[src/rtl/seq_mul_pkg.sv]
// Shared types and elaboration helpers for the iterative radix-4 multiplier.
//   state_t : controller states (IDLE, RUN, DONE)
//   clog2   : ceiling log2, used to size the digit counter
//   digits  : number of 2-bit multiplier digits for a W-bit operand
package seq_mul_pkg;

  typedef enum logic [1:0] {
    IDLE = 2'd0,
    RUN  = 2'd1,
    DONE = 2'd2
  } state_t;

  function automatic int unsigned clog2(input int unsigned value);
    int unsigned r;
    r = 0;
    for (int unsigned i = 0; i < 32; i++) begin
      if ((64'(1) << i) < 64'(value)) r = i + 1;
    end
    return r;
  endfunction

  function automatic int unsigned digits(input int unsigned w);
    return w / 2;
  endfunction

endpackage

[src/rtl/mul_row_su.sv]
// Radix-4 row generator: multiplies the multiplicand by one unsigned 2-bit
// digit and returns the result extended to 2W bits.
//   s        : multiplicand, W bits
//   s_signed : 1 = s is two's complement, 0 = s is unsigned
//   d        : multiplier digit, 0..3
//   row      : s*d, 2W bits (mod 2^2W)
module mul_row_su #(
  parameter int unsigned W = 4
) (
  input  logic [W-1:0]   s,
  input  logic           s_signed,
  input  logic [1:0]     d,
  output logic [2*W-1:0] row
);

  logic [2*W-1:0] s1;
  logic [2*W-1:0] s2;
  logic [2*W-1:0] s3;

  always_comb begin
    s1 = {{W{s_signed & s[W-1]}}, s};
    s2 = s1 << 1;
    s3 = s2 + s1;
    case (d)
      2'd0:    row = '0;
      2'd1:    row = s1;
      2'd2:    row = s2;
      default: row = s3;
    endcase
  end

endmodule

[src/rtl/seq_mul_su.sv]
// Iterative radix-4 multiplier: (signed or unsigned) s times unsigned u,
// exact 2W-bit product, one multiplier digit retired per RUN cycle.
//   clk, rst             : clock (rising edge), async active-high reset
//   in_valid / in_ready  : operand handshake (accept only in IDLE)
//   s, u, s_signed       : operands and per-op signedness of s
//   abort                : cancels an operation in RUN
//   out_valid / out_ready: product handshake (held in DONE until taken)
//   product              : 2W-bit result
//   busy                 : controller not in IDLE
module seq_mul_su
  import seq_mul_pkg::*;
#(
  parameter int unsigned W          = 4,
  parameter int unsigned EARLY_TERM = 0
) (
  input  logic           clk,
  input  logic           rst,
  input  logic           in_valid,
  output logic           in_ready,
  input  logic [W-1:0]   s,
  input  logic [W-1:0]   u,
  input  logic           s_signed,
  input  logic           abort,
  output logic           out_valid,
  input  logic           out_ready,
  output logic [2*W-1:0] product,
  output logic           busy
);

  localparam int unsigned NDIG = digits(W);
  localparam int unsigned CW   = clog2(NDIG) + 1;

  state_t         state;
  state_t         state_next;

  logic [W-1:0]   s_reg;
  logic           s_signed_reg;
  logic [W-1:0]   u_sh;
  logic [2*W-1:0] acc;
  logic [CW-1:0]  cnt;

  logic [2*W-1:0] row;
  logic [CW:0]    shamt;
  logic [2*W-1:0] acc_next;
  logic           last_digit;

  logic           accept;
  logic           step;
  logic           finish;
  logic           drain;

  mul_row_su #(.W(W)) u_row (
    .s        (s_reg),
    .s_signed (s_signed_reg),
    .d        (u_sh[1:0]),
    .row      (row)
  );

  // u_sh is shifted right each step, so the current digit is always in bits
  // [1:0] and the still-unprocessed digits sit in [W-1:2].
  always_comb begin
    shamt      = {cnt, 1'b0};
    acc_next   = acc + (row << shamt);
    last_digit = (cnt == CW'(NDIG - 1)) ||
                 ((EARLY_TERM != 0) && (u_sh[W-1:2] == '0));
  end

  always_ff @(posedge clk or posedge rst) begin
    if (rst) state <= IDLE;
    else     state <= state_next;
  end

  always_comb begin
    state_next = state;
    accept     = 1'b0;
    step       = 1'b0;
    finish     = 1'b0;
    drain      = 1'b0;
    case (state)
      IDLE: begin
        if (in_valid && !abort) begin
          accept     = 1'b1;
          state_next = RUN;
        end
      end
      RUN: begin
        if (abort) begin
          state_next = IDLE;
        end else begin
          step = 1'b1;
          if (last_digit) begin
            finish     = 1'b1;
            state_next = DONE;
          end
        end
      end
      DONE: begin
        if (out_ready) begin
          drain      = 1'b1;
          state_next = IDLE;
        end
      end
      default: state_next = IDLE;
    endcase
  end

  always_ff @(posedge clk or posedge rst) begin
    if (rst) begin
      s_reg        <= '0;
      s_signed_reg <= 1'b0;
      u_sh         <= '0;
      acc          <= '0;
      cnt          <= '0;
      product      <= '0;
      out_valid    <= 1'b0;
    end else begin
      if (accept) begin
        s_reg        <= s;
        s_signed_reg <= s_signed;
        u_sh         <= u;
        acc          <= '0;
        cnt          <= '0;
      end
      if (step) begin
        acc  <= acc_next;
        cnt  <= cnt + CW'(1);
        u_sh <= u_sh >> 2;
      end
      if (finish) begin
        product   <= acc_next;
        out_valid <= 1'b1;
      end
      if (drain) begin
        out_valid <= 1'b0;
      end
    end
  end

  // in_ready is gated by rst so no handshake completes while reset is held.
  assign in_ready = (state == IDLE) && !rst;
  assign busy     = (state != IDLE);

endmodule

[config.mk]
export PLATFORM = asap7
export DESIGN_NAME = seq_mul_su
export DESIGN_NICKNAME = d
export VERILOG_FILES = /design/src/rtl/seq_mul_pkg.sv /design/src/rtl/mul_row_su.sv /design/src/rtl/seq_mul_su.sv
export SDC_FILE = /design/constraint.sdc
export NUM_CORES = 1
export LEC_CHECK = 0
export BUFFER_PORTS_ARGS = -buffer_cell BUFx3_ASAP7_75t_R
export CORE_ASPECT_RATIO = 1.5
export CORE_MARGIN = 1.2
export CORE_UTILIZATION = 60
export CORNER = TC
export DETAILED_ROUTE_END_ITERATION = 8
export HOLD_SLACK_MARGIN = 12.0
export PLACE_DENSITY = 0.83
export SLEW_MARGIN = 20
export SYNTH_ARGS = -nofsm -noshare
export SYNTH_HDL_FRONTEND = slang
export SYNTH_SLANG_ARGS = --single-unit
[constraint.sdc]
# times in ps, capacitances in fF
create_clock -name clk -period 1214 [get_ports clk]
set_input_delay 242.8 -clock clk [delete_from_list [all_inputs] [get_ports clk]]
set_output_delay 242.8 -clock clk [all_outputs]
set_load 0.5 [all_outputs]
==> qor.csv, run 1 <==
metric;value;unit
area share of the largest cell type after synthesis;39.0;%
max-cap viol count;0;
Synth Flop Type;DFFASRHQNx1;
Layout Nets;282;
post-synthesis compound-gate area fraction;27.9;%
post-synthesis simple-gate area fraction;15.2;%
CTS tree;built;
XOR/XNOR Fraction of Synth Area;3.45;%
Final WS setup;684;ps
Synth area leader;DFFASRHQNx1;
Cells after Synth;214;
top flop regs;acc x8, product x8;
Post-CTS Hold Buffers;0;
pwr dens;5750;nW/um^2
maximum vdd drop;3.21;mV
Die H;10.9;um
synth top area cells;DFFASRHQNx1, OA21x2, AO21x1;
Remaining DRCs;0;
Tmin final;530;ps
ant diodes;0;
maximum clock path buffer count;2;
area grow syn2layout;16.2;%
detailed-route via count;2010;
Final Max Tran Viols;0;
Seq/Total Area, Yosys;39.0;%
largest net degree at the start of global routing;31;
clk_skew;5.22;ps
hold path startpoint;u_sh[2]$_DFFE_PP0P_;
Core Box Area;47.0;um^2
number of global-route vias before repair;1865;
clk slew on worst S/H paths;30;ps
Peak Freq;1890;MHz
async set-or-reset flop fraction in the synthesized netlist;100;%
synth warn;1;
Hold Path Class;flop to flop;
# setup viols final;0;
# rows;31;
crit path launch;rst;
DIE AREA;88.5;um^2
outcome;finished, final reports clean;
slowest stage cell, crit path;BUFx3;
relative slew slack;54.0;%
Worst R2R Start;u_sh[1]$_DFFE_PP0P_;
adder-cell share of the synthesized area;3.70;%
unrepaired setup endpoints after global routing;false;
most frequent cells in the layout;INVx1, DFFASRHQNx1, TIEHIx1;
Worst Setup End Kind;primary output;
Final Hold Vio Count;0;
CP arrival;287;ps
CP delay by family, top;buffers and inverters;
TritonCTS Sinks;30;
Congestion Overflow GR;0;
ANT nets after route;0;
worst stage delay on the critical path;18;ps
H-tree levels;2;
initial DRC count;39;
worst slack at placement;684;ps
commonest non-fill, non-tap cell in the layout;INVx1;
P_leak;0.0223;uW
clk root buf;BUFx2;
cell mode on critical path;BUFx3;
post-route clock period utilization;43.6;%
Routability Congestion;0.485;
Worst setup SP type;input pin;
Tot Pwr;195;uW
WL/cell;1.48;um
setup bufs post-CTS;0;
total CTS buffers;5;
setup TNS;0;ps
Final HPWL DP;366;um
latest clock arrival within the worst-skew pair;52;ps
drt total wl;483;um
gr usage total;6.86;%
DR pass1 iterations;2;
kind of critical path;input pin to primary output;
port bufs;24;
Worst Path Buf+Inv;2;
post-DR vias/cell;6.15;
Synth cell types;35;
Die Width;8.09;um
CP required;971;ps
first-pass GRT wire length;813;um
number of I/O pins;25;
worst slew pin tran;147;ps
Synth Register Bits;30;
largest family of logic cells by synthesized area;compound AO/OA/AOI/OAI gates;
Avg Inst Size Synth;0.136;um^2
Netlist Area Pre-Place;29.2;um^2
crit-path cells;BUFx3 -> NOR2x1 -> BUFx3;
Post-CTS Resized;0;
Starting Density;62.0;%
worst-path fanout max;2;
layout cell share with drive strength beyond 1;33.2;%
-- power by group --
group / internal, uW / total (uW) / switching, uW
logic: 60.0 / 118 / 58.0
clock network: 7.60 / 18.3 / 10.7
registers: 44.3 / 58.7 / 14.4
-- metrics by stage --
stage,hold WS [ps],cell area (um^2),util (%),instances
6_report,67.7,33.9,72.1,327
5_1_grt,70.8,33.9,72.1,327
4_1_cts,67.6,33.6,71.5,325
3_5_place_dp,68.7,32.9,70.0,317
3_3_place_gp,68.2,32.9,70.0,317
2_1_floorplan,65.8,30.4,-,243
-- metal layers --
| metal | wire length [um] | share of wire (%) | track usage, % | vias to the layer above |
|---|---|---|---|---|
| M6 | 0 | 0 | 0 | 0 |
| M4 | 36 | 7.5 | 2.14 | 19 |
| M3 | 273 | 57 | 15.6 | 110 |
| M5 | 16 | 3.3 | 2.51 | 0 |
| M1 | - | - | - | 773 |
| M7 | 0 | 0 | 0 | - |
| M2 | 156 | 32 | 12.8 | 1108 |
-- worst min-delay path: stages (launching register included) --
cell and delay, ps:
DFFASRHQNx1 56, INVx1 10, AO22x1 20
-- kinds of logic (layout without fill, tap and decap cells) --
logic type / after synthesis / in the layout
compound gates: 73 / 73
xor+xnor: 6 / 6
fa+ha+maj: 6 / 6
buf+inv: 49 / 71
flops: 30 / 30
other cells: 1 / 30
simple gates: 49 / 49
-- cell type report --
type                       count  area [um^2]
clock buffer                   6        0.539
inverter                      37         1.69
tap                           62         1.81
clock inverter                 2        0.146
timing repair buffer          26         2.39
tie                           30         1.31
fill                         259         13.1
sequential                    30         11.4
multi-input combinational    134         14.6
-- final timing paths --
path	slack, ps	cells past startpoint	end
setup / recovery	684	3	in_ready
hold / removal	68	2	u_sh[2]$_DFFE_PP0P_
setup reg to reg	725	14	acc[7]$_DFFE_PP0P_
hold reg to reg	68	2	u_sh[2]$_DFFE_PP0P_
max in group asynchronous	940	3	acc[6]$_DFFE_PP0P_
min in group asynchronous	204	2	state[0]$_DFFE_PP0P_
-- cells in the mapped netlist, types with 2 or more instances --
| cell | number |
|---|---|
| AND2x2 | 6 |
| AND3x1 | 6 |
| AND4x1 | 3 |
| AO21x1 | 20 |
| AO221x2 | 2 |
| AO22x1 | 10 |
| AO32x1 | 2 |
| AOI21x1 | 2 |
| BUFx2 | 5 |
| BUFx6f | 6 |
| DFFASRHQNx1 | 30 |
| FAx1 | 4 |
| INVx1 | 34 |
| INVx2 | 2 |
| MAJx2 | 2 |
| NAND2x1 | 7 |
| NOR2x1 | 10 |
| OA211x2 | 3 |
| OA21x2 | 22 |
| OA22x2 | 2 |
| OAI21x1 | 5 |
| OAI22x1 | 3 |
| OR2x2 | 9 |
| OR3x1 | 6 |
| XNOR2x1 | 2 |
| XNOR2x2 | 2 |
(Power assumes the default switching activity.)
==> run 2: changes to the inputs <==
CORE_UTILIZATION = 59   (was 60)
PLACE_DENSITY = 0.82   (was 0.83)
clock period = 545 ps   (was 1214 ps; I/O delays follow)
==> qor.csv, run 2 (same netlist as run 1, synthesis figures left out) <==
metric;value;unit;change
outcome;finished, final reports clean;;unchanged
most frequent cells in the layout;INVx1, DFFASRHQNx1, TIEHIx1;;unchanged
first-pass GRT wire length;848;um;was 813 um
Final Max Tran Viols;0;;unchanged
crit-path cells;OR2x2 -> XNOR2x2 -> AND2x2 -> FAx1 -> FAx1 -> FAx1 -> MAJx2 -> MAJx2 -> XNOR2x1 -> XOR2x1 -> OA21x2;;was BUFx3 -> NOR2x1 -> BUFx3
M2 Wirelength;163;um;was 156 um
gr usage total;7.20;%;was 6.86%
ant diodes;0;;unchanged
layout cell share with drive strength beyond 1;33.3;%;was 33.2%
Post-CTS Resized;0;;unchanged
number of global-route vias before repair;1980;;was 1865
DIE AREA;89.6;um^2;was 88.5 um^2
P_leak;0.0221;uW;was 0.0223 uW
final core occ;71.0;%;was 72.1%
post-route clock period utilization;89.1;%;
Final WS setup;59.2;ps;was 684 ps
maximum vdd drop;5.75;mV;was 3.21 mV
number of I/O pins;25;;unchanged
slowest stage cell, crit path;DFFASRHQNx1;;was BUFx3
latest clock arrival within the worst-skew pair;51;ps;was 52 ps
commonest non-fill, non-tap cell in the layout;INVx1;;unchanged
initial DRC count;26;;was 39
unrepaired setup endpoints after global routing;false;;unchanged
drt total wl;495;um;was 483 um
Layout Nets;281;;was 282
Starting Density;61.4;%;was 62.0%
cell mode on critical path;FAx1;;was BUFx3
fill count;277;;was 259
kind of critical path;flop to flop;;was input pin to primary output
worst slack at placement;64.4;ps;was 684 ps
H-tree levels;2;;unchanged
setup TNS;0;ps;unchanged
Final HPWL DP;389;um;was 366 um
Routability Congestion;0.484;;was 0.485
post-DR vias/cell;6.08;;was 6.15
DR pass1 iterations;4;;was 2
top flop regs;acc x8, product x8;;unchanged
Worst Setup End Kind;flop;;was primary output
relative slew slack;60.2;%;was 54.0%
ANT nets after route;0;;unchanged
# setup viols final;0;;unchanged
port bufs;24;;unchanged
pwr dens;12900;nW/um^2;was 5750 nW/um^2
CP arrival;520;ps;was 287 ps
Remaining DRCs;0;;unchanged
total CTS buffers;5;;unchanged
Tmin final;486;ps;
area grow syn2layout;15.6;%;was 16.2%
clk_skew;4.65;ps;was 5.22 ps
Worst setup SP type;flop;;was input pin
Post-CTS Hold Buffers;0;;unchanged
clk slew on worst S/H paths;29;ps;was 30 ps
M3 wire length;287;um;was 273 um
detailed-route via count;1983;;was 2010
worst slew pin tran;127;ps;was 147 ps
WL/cell;1.52;um;was 1.48 um
TritonCTS Sinks;30;;unchanged
CTS tree;built;;unchanged
worst-path fanout max;10;;was 2
routed wl M4;28;um;was 36 um
Final Hold Vio Count;0;;unchanged
Peak Freq;2060;MHz;
Hold Path Class;flop to flop;;unchanged
Die Width;8.14;um;was 8.09 um
clk root buf;BUFx2;;unchanged
worst stage delay on the critical path;95;ps;was 18 ps
CP required;579;ps;was 971 ps
Core Box Area;47.5;um^2;was 47.0 um^2
max-cap viol count;0;;unchanged
maximum clock path buffer count;2;;unchanged
Die H;11.0;um;was 10.9 um
# rows;31;;unchanged
largest net degree at the start of global routing;31;;unchanged
Congestion Overflow GR;0;;unchanged
setup bufs post-CTS;0;;unchanged
==> run 2: cell types whose count changed in the layout (fill, tap and decap cells not counted) <==
cell,change
INVx2,+1
BUFx6f,-2
BUFx3,+1
INVx1,-1
==> run 2: per-layer routing <==
metal	GRT usage [%]	up-vias	part of all wire [%]
M2	13.2	1107	33
M4	2.27	20	5.7
M3	16.7	84	58
M1	-	772	-
M6	0	0	0
M5	2.40	0	3.0
M7	0	-	0
==> run 2: cell type report <==
| type | instances | area, um^2 | area share (%) |
|---|---|---|---|
| clock buffer | 6 | 0.539 | 1.60 |
| clock inverter | 2 | 0.146 | 0.433 |
| inverter | 37 | 1.71 | 5.06 |
| multi-input combinational | 134 | 14.6 | 43.4 |
| sequential | 30 | 11.4 | 33.7 |
| tap | 62 | 1.81 | 5.36 |
| tie | 30 | 1.31 | 3.89 |
| timing repair buffer | 25 | 2.19 | 6.49 |
==> run 2: report_power, final <==
| part | switching (uW) | total (uW) | internal [uW] | leakage, uW |
|---|---|---|---|---|
| Clock | 23.1 | 40.0 | 16.9 | 0.000733 |
| Combinational | 131 | 264 | 133 | 0.0163 |
| Sequential | 32.4 | 131 | 98.8 | 0.00504 |
==> run 2: final timing paths <==
path / end / slack (ps) / depth (start not counted) / start
worst max-delay path: product[6]$_DFFE_PP0P_ / 59 / 11 / u_sh[0]$_DFFE_PP0P_
worst min-delay path: u_sh[2]$_DFFE_PP0P_ / 67 / 2 / u_sh[2]$_DFFE_PP0P_
worst max register to register: product[6]$_DFFE_PP0P_ / 59 / 11 / u_sh[0]$_DFFE_PP0P_
worst min register to register: u_sh[2]$_DFFE_PP0P_ / 67 / 2 / u_sh[2]$_DFFE_PP0P_
max in group asynchronous: product[7]$_DFFE_PP0P_ / 430 / 2 / rst
min in group asynchronous: u_sh[3]$_DFFE_PP0P_ / 81 / 2 / rst
==> run 2: critical path: cells and delay by family (launching register included) <==
kind	cells	cell delay (ps)
xor+xnor	3	96
simple gates	2	64
compound gates	1	23
fa+ha+maj	5	189
flops	1	95
==> run 2: through the flow <==
stage	power, uW	cell area, um^2	hold slack [ps]	cells
6_report	436	33.7	66.9	326
5_1_grt	454	33.7	68.9	326
4_1_cts	437	33.7	67.2	326
3_5_place_dp	397	33.0	68.4	318
3_3_place_gp	395	33.0	68.2	318
2_1_floorplan	373	30.4	65.8	243
